--- src/rtl/mips_multicycle_control.sv ---
// Multi-cycle MIPS main control FSM: sequences fetch/decode/execute/memory/writeback
// with a memory ready handshake. Optional memory-timeout fault guarded by MC_TIMEOUT_EN.
module mips_multicycle_control #(
    parameter int OPCODE_W    = 6,
    parameter int CNT_W       = 32,
    parameter int MEM_TIMEOUT = 16
) (
    input  logic                clk,
    input  logic                rst,
    input  logic [OPCODE_W-1:0] opcode,
    input  logic                mem_ready,
    output logic                pcWrite,
    output logic                pcWriteCond,
    output logic                iorD,
    output logic                memRead,
    output logic                memWrite,
    output logic                irWrite,
    output logic                memToReg,
    output logic                regDst,
    output logic                regWrite,
    output logic                aluSrcA,
    output logic [1:0]          aluSrcB,
    output logic [1:0]          aluOp,
    output logic [1:0]          pcSource,
    output logic                illegal,
    output logic                fault,
    output logic [CNT_W-1:0]    retired,
    output logic [3:0]          state
);

    typedef enum logic [3:0] {
        IDLE   = 4'd0,
        FETCH  = 4'd1,
        DECODE = 4'd2,
        MEMADR = 4'd3,
        MEMRD  = 4'd4,
        MEMWB  = 4'd5,
        MEMWR  = 4'd6,
        EXEC   = 4'd7,
        ALUWB  = 4'd8,
        BRANCH = 4'd9,
        JUMP   = 4'd10,
        ADDIEX = 4'd11,
        ADDIWB = 4'd12,
        FAULT  = 4'd13
    } stateT;

    localparam logic [OPCODE_W-1:0] OP_R    = OPCODE_W'(6'h00);
    localparam logic [OPCODE_W-1:0] OP_LW   = OPCODE_W'(6'h23);
    localparam logic [OPCODE_W-1:0] OP_SW   = OPCODE_W'(6'h2B);
    localparam logic [OPCODE_W-1:0] OP_BEQ  = OPCODE_W'(6'h04);
    localparam logic [OPCODE_W-1:0] OP_J    = OPCODE_W'(6'h02);
    localparam logic [OPCODE_W-1:0] OP_ADDI = OPCODE_W'(6'h08);

    stateT curState, nextState;
    logic  retireEvt;
    logic  memWait;

    assign state = curState;

    always_ff @(posedge clk or negedge rst) begin
        if (!rst) begin
            curState <= IDLE;
            retired  <= '0;
        end else begin
            curState <= nextState;
            if (retireEvt)
                retired <= retired + 1'b1;
        end
    end

`ifdef MC_TIMEOUT_EN
    localparam int WAIT_W = $clog2(MEM_TIMEOUT + 1);

    logic [WAIT_W-1:0] waitCnt;
    logic              timedOut;

    assign timedOut = memWait && (waitCnt == WAIT_W'(MEM_TIMEOUT - 1));

    // Counts consecutive stalled cycles; any state change restarts the count.
    always_ff @(posedge clk or negedge rst) begin
        if (!rst)
            waitCnt <= '0;
        else if (memWait && nextState == curState)
            waitCnt <= waitCnt + 1'b1;
        else
            waitCnt <= '0;
    end

    assign fault = (curState == FAULT);
`else
    logic timedOut;
    logic unusedTimeoutParam;

    assign timedOut           = 1'b0;
    assign unusedTimeoutParam = ^MEM_TIMEOUT;
    assign fault              = 1'b0;
`endif

    assign memWait = (curState == FETCH || curState == MEMRD || curState == MEMWR) && !mem_ready;

    always_comb begin
        nextState   = curState;
        retireEvt   = 1'b0;
        pcWrite     = 1'b0;
        pcWriteCond = 1'b0;
        iorD        = 1'b0;
        memRead     = 1'b0;
        memWrite    = 1'b0;
        irWrite     = 1'b0;
        memToReg    = 1'b0;
        regDst      = 1'b0;
        regWrite    = 1'b0;
        aluSrcA     = 1'b0;
        aluSrcB     = 2'b00;
        aluOp       = 2'b00;
        pcSource    = 2'b00;
        illegal     = 1'b0;

        unique case (curState)
            IDLE: nextState = FETCH;
            FETCH: begin
                memRead = 1'b1;
                aluSrcB = 2'b01;
                if (mem_ready) begin
                    irWrite   = 1'b1;
                    pcWrite   = 1'b1;
                    nextState = DECODE;
                end else if (timedOut) begin
                    nextState = FAULT;
                end
            end
            DECODE: begin
                aluSrcB = 2'b11;
                if (opcode == OP_R)
                    nextState = EXEC;
                else if (opcode == OP_LW || opcode == OP_SW)
                    nextState = MEMADR;
                else if (opcode == OP_BEQ)
                    nextState = BRANCH;
                else if (opcode == OP_J)
                    nextState = JUMP;
                else if (opcode == OP_ADDI)
                    nextState = ADDIEX;
                else begin
                    illegal   = 1'b1;
                    nextState = FETCH;
                end
            end
            MEMADR: begin
                aluSrcA   = 1'b1;
                aluSrcB   = 2'b10;
                nextState = (opcode == OP_LW) ? MEMRD : MEMWR;
            end
            MEMRD: begin
                iorD    = 1'b1;
                memRead = 1'b1;
                if (mem_ready)
                    nextState = MEMWB;
                else if (timedOut)
                    nextState = FAULT;
            end
            MEMWB: begin
                memToReg  = 1'b1;
                regWrite  = 1'b1;
                nextState = FETCH;
                retireEvt = 1'b1;
            end
            MEMWR: begin
                iorD     = 1'b1;
                memWrite = 1'b1;
                if (mem_ready) begin
                    nextState = FETCH;
                    retireEvt = 1'b1;
                end else if (timedOut) begin
                    nextState = FAULT;
                end
            end
            EXEC: begin
                aluSrcA   = 1'b1;
                aluOp     = 2'b10;
                nextState = ALUWB;
            end
            ALUWB: begin
                regDst    = 1'b1;
                regWrite  = 1'b1;
                nextState = FETCH;
                retireEvt = 1'b1;
            end
            BRANCH: begin
                aluSrcA     = 1'b1;
                aluOp       = 2'b01;
                pcWriteCond = 1'b1;
                pcSource    = 2'b01;
                nextState   = FETCH;
                retireEvt   = 1'b1;
            end
            JUMP: begin
                pcWrite   = 1'b1;
                pcSource  = 2'b10;
                nextState = FETCH;
                retireEvt = 1'b1;
            end
            ADDIEX: begin
                aluSrcA   = 1'b1;
                aluSrcB   = 2'b10;
                nextState = ADDIWB;
            end
            ADDIWB: begin
                regWrite  = 1'b1;
                nextState = FETCH;
                retireEvt = 1'b1;
            end
            // Only reset leaves FAULT; fault itself is decoded from the state.
            FAULT: nextState = FAULT;
            default: nextState = IDLE;
        endcase
    end

endmodule

--- config.mk ---
export PLATFORM = asap7
export DESIGN_NAME = mips_multicycle_control
export DESIGN_NICKNAME = d
export VERILOG_FILES = /design/src/rtl/mips_multicycle_control.sv
export SDC_FILE = /design/constraint.sdc
export NUM_CORES = 1
export LEC_CHECK = 0
export ABC_AREA = 0
export BUFFER_PORTS_ARGS = -buffer_cell BUFx2_ASAP7_75t_R
export CORE_UTILIZATION = 30
export CORNER = TC
export CTS_CLUSTER_SIZE = 20
export DETAILED_ROUTE_END_ITERATION = 16
export PLACE_DENSITY = 0.63
export SYNTH_ARGS = -nofsm -noshare
export SYNTH_HDL_FRONTEND = slang
export SYNTH_SLANG_ARGS = --single-unit
--- constraint.sdc ---
# times in ps, capacitances in fF
create_clock -name clk -period 400 [get_ports clk]
set_input_delay 20 -clock clk [delete_from_list [all_inputs] [get_ports clk]]
set_output_delay 20 -clock clk [all_outputs]
set_load 1 [all_outputs]
==> metrics.txt, run 1 <==
crit path buf inv count 3; # IOs 63; clk sink count 36; Antenna diodes 0; maxcap violations 0; final period demand of the worst path 335 ps; Buffers on Ports 61; slowest CP cell DFFASRHQNx1; core area 108 um^2; Slew headroom 50.4%; post-synthesis sequential area ratio 40.7%; status completed; top cells by area, synth DFFASRHQNx1 41%, XNOR2x2 11%, INVx1 5.7%, AND2x2 5.0%, XNOR2x1 3.7%; overall power 430 uW; M3 Routed Length 353 um; Die Span Y 12.6 um; global placement routability congestion 0.537; Vias/cell 5.89; M2 wire length 266 um; HPWL after DPL 554 um; crit path launch type flop; drt pass-1 iters 4; # Post-CTS Setup Buffers 0; Cell Chain, Critical Path BUFx3, INVx1, AND2x2, AND3x1, AND3x1, BUFx2; DIE WIDTH 12.6 um; Iteration-0 DRC Markers 43; Critical Path RT 380 ps; worst slew pin tran 159 ps; non-filler instance count after layout 419; Top Family by Delay on Critical Path buffers and inverters; TritonCTS Buffers 5; Max VDD drop 2070 uV; crit path max fanout 10; row cnt 38; DRC 0; gr usage total 5.46%; CP peak stage delay 83 ps; asr flop ratio synth 100%; Worst Setup Path Type flop to output port; fillers 550; critical path data arrival time 315 ps; largest net degree at the start of global routing 37; Pins Over Slew Limit 0; htree depth 2; GR Overflow Total 0; RSZ-0062 raised after global routing no; Fmax 2.98 GHz; final setup TNS 0 ps; Pleak 0.0352 uW; antenna viol nets, final 0; count leader, synth INVx1; Reg clk slew, reported paths 38 ps; post-synth top area share 40.7%; final hold violations 0; Worst Clk Skew 7.72 ps; Syn Area/Cell 0.137 um^2; type of destination of the critical path output port; Initial Util 31.0%; YS warnings 1; final setup fails 0; synth unique cells 35; largest area contributor in the netlist DFFASRHQNx1; synth-to-layout area growth 25.9%; flops & latches, synth 36; Routed WL per cell 1.68 um; share of layout cells above drive strength 1 41.7%; Util after Layout 39.1%; Die Footprint 158 um^2; CTS tree built; most used cell, CP AND3x1; vias in the first global route 2,410; routed wl M4 66 um; worst skew pair latency 55 ps; placed cells 409; DR vias 2,468; Tcrit/Tclk final 83.8%; cells after synthesis 245; power per standard cell area 10,200 nW/um^2; global-route wire length before repair 1150 um; root buf cell BUFx2; nets 351; WL final 706 um; worst hold path class input port to async pin; dominant synthesized flop cell DFFASRHQNx1; CTS max path bufs 2; WHS 5.67 ps; top cells by count, synth 44 x INVx1, 36 x DFFASRHQNx1, 22 x XNOR2x2; Post-Syn Area 33.5 um^2
[power by group]
part	internal, uW	switching, uW	leakage, uW	total [uW]
Combinational	107	107	0.0271	214
Sequential	119	19.0	0.00691	138
Clock	41.9	35.4	0.00119	77.3
Total	269	161	0.0352	430
[path summary, 6_finish.rpt]
| kind | startpoint | to | slack, ps | cells past startpoint |
|---|---|---|---|---|
| max reg2reg | retired[5] | retired[18] | 77 | 5 |
| max in group asynchronous | rst | state[1] | 359 | 2 |
| min in group clk | opcode[4] | state[1] | 11 | 4 |
| min | rst | retired[24] | 6 | 2 |
| min reg2reg | retired[18] | retired[18] | 71 | 2 |
| max | state[1] | illegal | 65 | 6 |
[logic make-up after synthesis]
family                   count (synthesis)  synth area share, %
XOR/XNOR                                31                 15.1
AO/OA/AOI/OAI                           30                 9.83
other                                    2                0.261
AND/OR/NAND/NOR                         87                 24.7
buffers and inverters                   58                 8.96
flip-flops                              36                 40.7
adder cells (fa/ha/maj)                  1                0.391
[final cells by class]
class	count	area, um^2	share of cell area [%]
clock buffer	8	0.948	2.25
timing repair buffer	67	4.94	11.7
tap	76	2.22	5.25
multi-input combinational	149	16.8	39.8
tie	37	1.62	3.83
inverter	46	2.04	4.84
sequential	36	13.6	32.3
[worst reg2reg max path: stages (launching register included)]
cell and delay, ps:
DFFASRHQNx1 80, OR5x1 76, OR3x1 46, AO21x2 38
OR5x1 55, XNOR2x1 14
[placed cells by master (no fill, tap or decap), drive strengths merged, types with 7 or more instances in the layout]
cell | netlist | final
BUF | 12 | 75
OR4 | 11 | 11
TIEHI | 1 | 36
AND2 | 19 | 19
XNOR2 | 29 | 29
OR3 | 13 | 13
OA211 | 7 | 7
DFFASRHQN | 36 | 36
OR5 | 10 | 10
AO21 | 10 | 10
AND3 | 11 | 11
INV | 46 | 46
NOR2 | 9 | 9
[stage by stage]
step	worst slack (ps)	area, um^2
2_1_floorplan	94.6	35.1
6_report	64.6	42.2
4_1_cts	63.5	42.2
3_3_place_gp	82.5	41.1
5_1_grt	49.9	42.2
3_5_place_dp	77.3	41.1
[registers in the layout, indices dropped and copies added (netlist names)]
signal	flops
retired	32
state	4
[routing by layer]
metal	global-route usage, %	up-vias	part of all wire (%)
M4	2.66	33	9.3
M5	1.37	0	2.8
M6	0	0	0
M7	0	-	0
M2	11.7	1353	38
M1	-	953	-
M3	11.0	129	50
[timing repair]
action                                 in CTS  in global routing
hold buffers                                2                  0
endpoints found under the hold margin      38                  0
resized for setup                           0                  0
Power figures use the tool's default switching activity.
==> run 2: changes to the inputs <==
--- a/config.mk
+++ b/config.mk
@@ -5,13 +5,13 @@
 export SDC_FILE = /design/constraint.sdc
 export NUM_CORES = 1
 export LEC_CHECK = 0
-export ABC_AREA = 0
+export ABC_AREA = 1
 export BUFFER_PORTS_ARGS = -buffer_cell BUFx2_ASAP7_75t_R
 export CORE_UTILIZATION = 30
 export CORNER = TC
 export CTS_CLUSTER_SIZE = 20
 export DETAILED_ROUTE_END_ITERATION = 16
-export PLACE_DENSITY = 0.63
+export PLACE_DENSITY = 0.64
 export SYNTH_ARGS = -nofsm -noshare
 export SYNTH_HDL_FRONTEND = slang
 export SYNTH_SLANG_ARGS = --single-unit
==> constraint.sdc (replaced) <==
# times in ps, capacitances in fF
create_clock -name clk -period 270 [get_ports clk]
set_input_delay 13.5 -clock clk [delete_from_list [all_inputs] [get_ports clk]]
set_output_delay 13.5 -clock clk [all_outputs]
set_load 1 [all_outputs]
==> metrics.txt, run 2 <==
Syn Area/Cell 0.127 um^2 (-7.5%); final period demand of the worst path 275 ps; placed cells 524 (+28%); largest family of logic cells by synthesized area simple AND/OR/NAND/NOR gates; htree depth 2 (unchanged); WL final 846 um (+20%); global-route wire length before repair 1340 um (+16%); vias in the first global route 2,867 (+19%); Biggest register retired; flops & latches, synth 36 (unchanged); violated checks negative setup slack; XOR/XNOR share of the synthesized area 10.6% (-4.5 points); DR vias 2,951 (+20%); Die Footprint 184 um^2 (+16%); type of destination of the critical path flop; DIE WIDTH 13.6 um (+7.9%); post-synth top area share 34.0% (-6.7 points); top cells by area, synth DFFASRHQNx1 34%, NOR2x1 14%, NAND2x1 8.9%, XOR2x2 7.6%, INVx1 6.0%; global placement routability congestion 0.524 (-2.6%); Reg clk slew, reported paths 21 ps (-17 ps); Buffers on Ports 61 (unchanged); RSZ-0062 raised after global routing yes; power per standard cell area 15,600 nW/um^2 (+53%); asr flop ratio synth 100% (unchanged); cells on worst reg2reg path 8 (+3); Simple-Gate Fraction of Synth Area 36.4% (+12 points); CTS tree built; commonest non-fill, non-tap cell in the layout NOR2x1; fillers 645 (+17%); largest area contributor in the netlist DFFASRHQNx1; worst hold path class input port to async pin; DRC 0 (unchanged); worst skew pair latency 56 ps (about the same); root buf cell BUFx4; CTS max path bufs 2 (unchanged); WHS 0.346 ps (-5.33 ps); sequential cell area 13.6 um^2 (unchanged); Worst Slack Setup Final -4.70 ps (-69.3 ps); gr usage total 5.79% (+0.33 points); HPWL after DPL 703 um (+27%); TritonCTS Buffers 5 (unchanged); Place WS -8.44 ps (-85.8 ps); drt pass-1 iters 3 (-1); Worst Setup Path Type flop to flop; Pins Over Slew Limit 0 (unchanged); beginning of the critical path state[0]; Iteration-0 DRC Markers 37 (-14%); Tcrit/Tclk final 102%; Initial Util 30.8% (-0.28 points); maxcap violations 0 (unchanged); Fmax 3.64 GHz; Slew headroom 48.6% (-1.7 points); Pleak 0.0494 uW (+40%); crit path max fanout 5 (-5); cells after synthesis 317 (+29%); Die Span Y 13.6 um (+7.9%); most frequent cells in the layout 58 x NOR2x1, 55 x BUFx2, 53 x INVx1, 49 x BUFx3, 39 x NAND2x1; worst slew pin tran 164 ps (+5.55 ps); max reg flops 32 (unchanged); Max VDD drop 3890 uV (+87%); crit path launch type flop; # IOs 63 (unchanged); synth unique cells 34 (-2.9%); Worst Clk Skew 3.50 ps (-4.22 ps); Vias/cell 5.38 (-8.7%); area of the multi-input gates 23.3 um^2 (+39%); row cnt 42 (+11%); Antenna diodes 0 (unchanged); final hold violations 0 (unchanged); core area 130 um^2 (+21%); count leader, synth NOR2x1; final setup TNS -21.2 ps (-21.2 ps); critical path data arrival time 313 ps (-2 ps); synth-to-layout area growth 35.9%; Critical Path RT 309 ps (-71 ps); dominant synthesized flop cell DFFASRHQNx1; share of layout cells above drive strength 1 37.4% (-4.3 points); Post-Syn Area 40.1 um^2 (+20%); post-synthesis sequential area ratio 34.0% (-6.7 points); non-filler instance count after layout 549 (+31%); largest net degree at the start of global routing 37 (unchanged); clk sink count 36 (unchanged); antenna viol nets, final 0 (unchanged); Compound-Gate Fraction of Synth Area 9.16% (-0.67 points); YS warnings 1 (unchanged); Routed WL per cell 1.54 um (-8.5%); GR Overflow Total 0 (unchanged); fraction of the mapped netlist area in adder cells 0% (-0.39 points); top cells by count, synth 62 x NOR2x1, 55 x INVx1, 41 x NAND2x1; nets 474 (+35%); final setup fails 6 (+6); status complete, but fails checks; RR Startpoint state[0]
-- run 2: path summary, 6_finish.rpt --
path,to,slack (ps)
max,retired[27],-5
min,retired[28],0.3
max reg2reg,retired[27],-5
min reg2reg,retired[26],66
max in group asynchronous,retired[10],236
min in group clk,state[1],7
-- run 2: cell families after synthesis --
family / Yosys count
AOI/OAI and AO/OA: 32
xor gates and xnor gates: 26
buffers and inverters: 68
DFF: 36
other: 2
and+or+nand+nor: 153
-- run 2: per-layer routing --
layer  routed length (um)  track usage, %  vias to the layer above  part of all wire (%)
M1                      -               -                     1200                     -
M2                    310            11.6                     1604                    37
M3                    436            12.4                      114                    52
M4                     74            2.55                       33                   8.7
M5                     24            1.61                        0                   2.8
M6                      0               0                        0                     0
M7                      0               0                        -                     0
-- run 2: critical path: stages (launching register included) --
cell and delay, ps:
DFFASRHQNx1 62, BUFx6f 25, INVx5 9, NOR2x2 17, OAI21x1 33, NAND2x2 19
OAI21x1 33, NOR2x1 22, XOR2x2 35
-- run 2: cell type report --
cell class | count | area share, %
Multi-Input combinational cell | 211 | 42.8
Sequential cell | 36 | 25.0
Timing Repair Buffer | 114 | 17.8
Inverter | 60 | 5.32
Tap cell | 84 | 4.49
Tie cell | 37 | 2.97
Clock buffer | 7 | 1.58
-- run 2: through the flow --
stage / instance area (um^2) / power (uW) / util [%]
after floorplan: 41.8 / 529 / -
after global placement: 51.0 / 668 / 39.1
after detailed placement: 51.0 / 670 / 39.1
after CTS: 53.3 / 829 / 40.8
after global routing: 54.5 / 888 / 41.8
final: 54.5 / 851 / 41.8
-- run 2: repair_timing --
action / 4_1_cts / 5_1_grt
hold buffers: 1 / 0
endpoints found under the setup margin: 13 / 21
cloned: 0 / 0
hold endpoints to repair: 36 / 0
pin swaps: 1 / 10
gates resized for setup: 9 / 18
setup buffers: 9 / 8
-- run 2: power by group --
part | switching [uW] | total [uW] | leakage [uW] | internal [uW]
Combinational | 294 | 557 | 0.0419 | 263
Clock | 51.2 | 109 | 0.00107 | 58.2
Sequential | 21.3 | 185 | 0.00639 | 163
==> run 3: changes to the inputs <==
--- a/config.mk
+++ b/config.mk
@@ -7,6 +7,7 @@
 export LEC_CHECK = 0
 export ABC_AREA = 1
 export BUFFER_PORTS_ARGS = -buffer_cell BUFx2_ASAP7_75t_R
+export CORE_MARGIN = 1.2
 export CORE_UTILIZATION = 30
 export CORNER = TC
 export CTS_CLUSTER_SIZE = 20
==> metrics.txt, run 3 (same netlist as run 2, synthesis figures left out) <==
WL final 867 um (+2.5%); worst skew pair latency 56 ps (about the same); final period demand of the worst path 270 ps (-4.46 ps); DR vias 3,036 (+2.9%); CTS tree built; power per standard cell area 15,800 nW/um^2 (+1.1%); GR Overflow Total 0 (unchanged); violated checks negative hold slack, negative setup slack; Buffers on Ports 61 (unchanged); Net Switching 373 uW (+1.6%); Die Span Y 14.0 um (+2.9%); Tcrit/Tclk final 100% (-1.7 points); Die Footprint 195 um^2 (+6.0%); fillers 669 (+3.7%); Routed WL per cell 1.56 um (+1.4%); Pins Over Slew Limit 0 (unchanged); final setup TNS -0.235 ps (+21.0 ps); Switching Fraction 42.8% (-0.24 points); core area 130 um^2 (unchanged); Worst Slack Setup Final -0.235 ps (+4.46 ps); type of destination of the critical path output port; Critical Path RT 257 ps (-52 ps); overall power 870 uW (+2.2%); Logic pwr share 66.5% (+1.0 points); Reg clk slew, reported paths 23 ps (+2 ps); Area after DPL 51.5 um^2 (+0.80%); crit path max fanout 6 (+1); maxcap violations 0 (unchanged); drt pass-1 iters 4 (+1); Antenna diodes 0 (unchanged); non-filler instance count after layout 555 (+1.1%); clock power share 12.2% (-0.7 points); root buf cell BUFx4; antenna viol nets, final 0 (unchanged); global placement routability congestion 0.519 (-0.82%); most frequent cells in the layout 60 x BUFx2, 56 x NOR2x1, 54 x INVx1, 50 x BUFx3, 39 x NAND2x1; placed cells 528 (+0.76%); gr usage total 5.57% (-0.22 points); nets 479 (+1.1%); global-route wire length before repair 1400 um (+4.8%); row cnt 42 (unchanged); HPWL after DPL 704 um (+0.11%); Slew headroom 46.6% (-2.1 points); Pint 497 uW (+2.6%); Finished Cell Area 55.1 um^2 (+1.1%); final setup fails 1 (-5); CTS max path bufs 2 (unchanged); DIE WIDTH 14.0 um (+2.9%); Initial Util 30.8% (unchanged); vias in the first global route 2,955 (+3.1%); share of layout cells above drive strength 1 38.4% (+1.0 points); Fmax 3.70 GHz (+1.7%); worst hold path class input port to async pin; critical path data arrival time 257 ps (-57 ps); status complete, but fails checks; max reg flops 32 (unchanged); Iteration-0 DRC Markers 48 (+30%); DRC 0 (unchanged); TritonCTS Buffers 5 (unchanged); crit path launch type flop; synth-to-layout area growth 37.4%; RSZ-0062 raised after global routing yes; Pleak 0.0501 uW (+1.4%); final hold violations 2 (+2); worst slew pin tran 171 ps (+6.63 ps); clk sink count 36 (unchanged); Worst Setup Path Type flop to output port; Worst Clk Skew 4.08 ps (+0.582 ps); Flop pwr share 21.3% (-0.4 points); Biggest register retired; Vias/cell 5.47 (+1.8%); Max VDD drop 3620 uV (-7.0%); WHS -0.376 ps (-0.722 ps); largest net degree at the start of global routing 37 (unchanged); # IOs 63 (unchanged); htree depth 2 (unchanged); commonest non-fill, non-tap cell in the layout BUFx2
==> run 3: cell types whose count changed in the layout (fill, tap and decap cells not counted), moves of 2 or more <==
cell,before,now
BUFx6f,9,11
NOR2x2,8,10
NOR2x1,58,56
BUFx2,55,60
==> run 3: final timing paths <==
check,startpoint,to,slack (ps),cells after the start
max reg2reg,state[0],retired[15],0.1,9
min,rst,retired[28],-0.4,2
max in group asynchronous,rst,retired[1],231,2
min reg2reg,retired[18],retired[18],67,1
max,state[3],memRead,-0.2,6
min in group clk,mem_ready,state[1],6,5
==> run 3: final cells by class <==
class                   count  area, um^2  share of cell area (%)
tie cells                  37        1.62                    2.94
multi-input cells         211        23.5                    42.6
clock buffers               8       0.831                    1.51
well taps                  84        2.45                    4.44
flip-flops and latches     36        13.6                    24.8
repair buffers            119        10.2                    18.5
inverters                  60        2.89                    5.24
==> run 3: through the flow <==
stage / hold WS [ps] / util [%] / setup slack, ps
final: -0.376 / 42.3 / -0.235
after global routing: 6.00 / 42.3 / -9.32
after CTS: 3.10 / 41.2 / -2.22
after detailed placement: 49.6 / 39.4 / -7.52
after global placement: 49.1 / 39.4 / -2.00
after floorplan: -7.66 / - / -8.62
==> run 3: power by group through the flow <==
stage                     sequential, uW  clock [uW]  combinational (uW)
after floorplan                      194           0                 335
after global placement               195           0                 488
after detailed placement             196           0                 490
after CTS                            186         108                 550
after global routing                 187         114                 610
final                                185         106                 579
==> run 3: metal layers <==
layer	share of wire [%]	routed length, um	global-route usage (%)	vias to the layer above
M7	0	0	0	-
M6	0	0	0	0
M5	2.3	20	1.06	0
M4	9.0	78	2.60	34
M3	49	429	11.4	122
M2	39	339	12.0	1668
M1	-	-	-	1212
==> run 3: timing repair <==
item / 4_1_cts / 5_1_grt
pin swaps: 5 / 5
setup buffers: 8 / 10
endpoints found under the setup margin: 15 / 29
gates cloned: 0 / 0
hold buffers: 1 / 0
endpoints found under the hold margin: 36 / 0
gates resized for setup: 14 / 12
==> run 3: critical path, cell delays in order (launching register included) <==
cell and delay (ps):
DFFASRHQNx1 71, BUFx6f 29, NAND2x2 15, BUFx3 23
NOR2x2 15, AO21x1 25, BUFx2 20
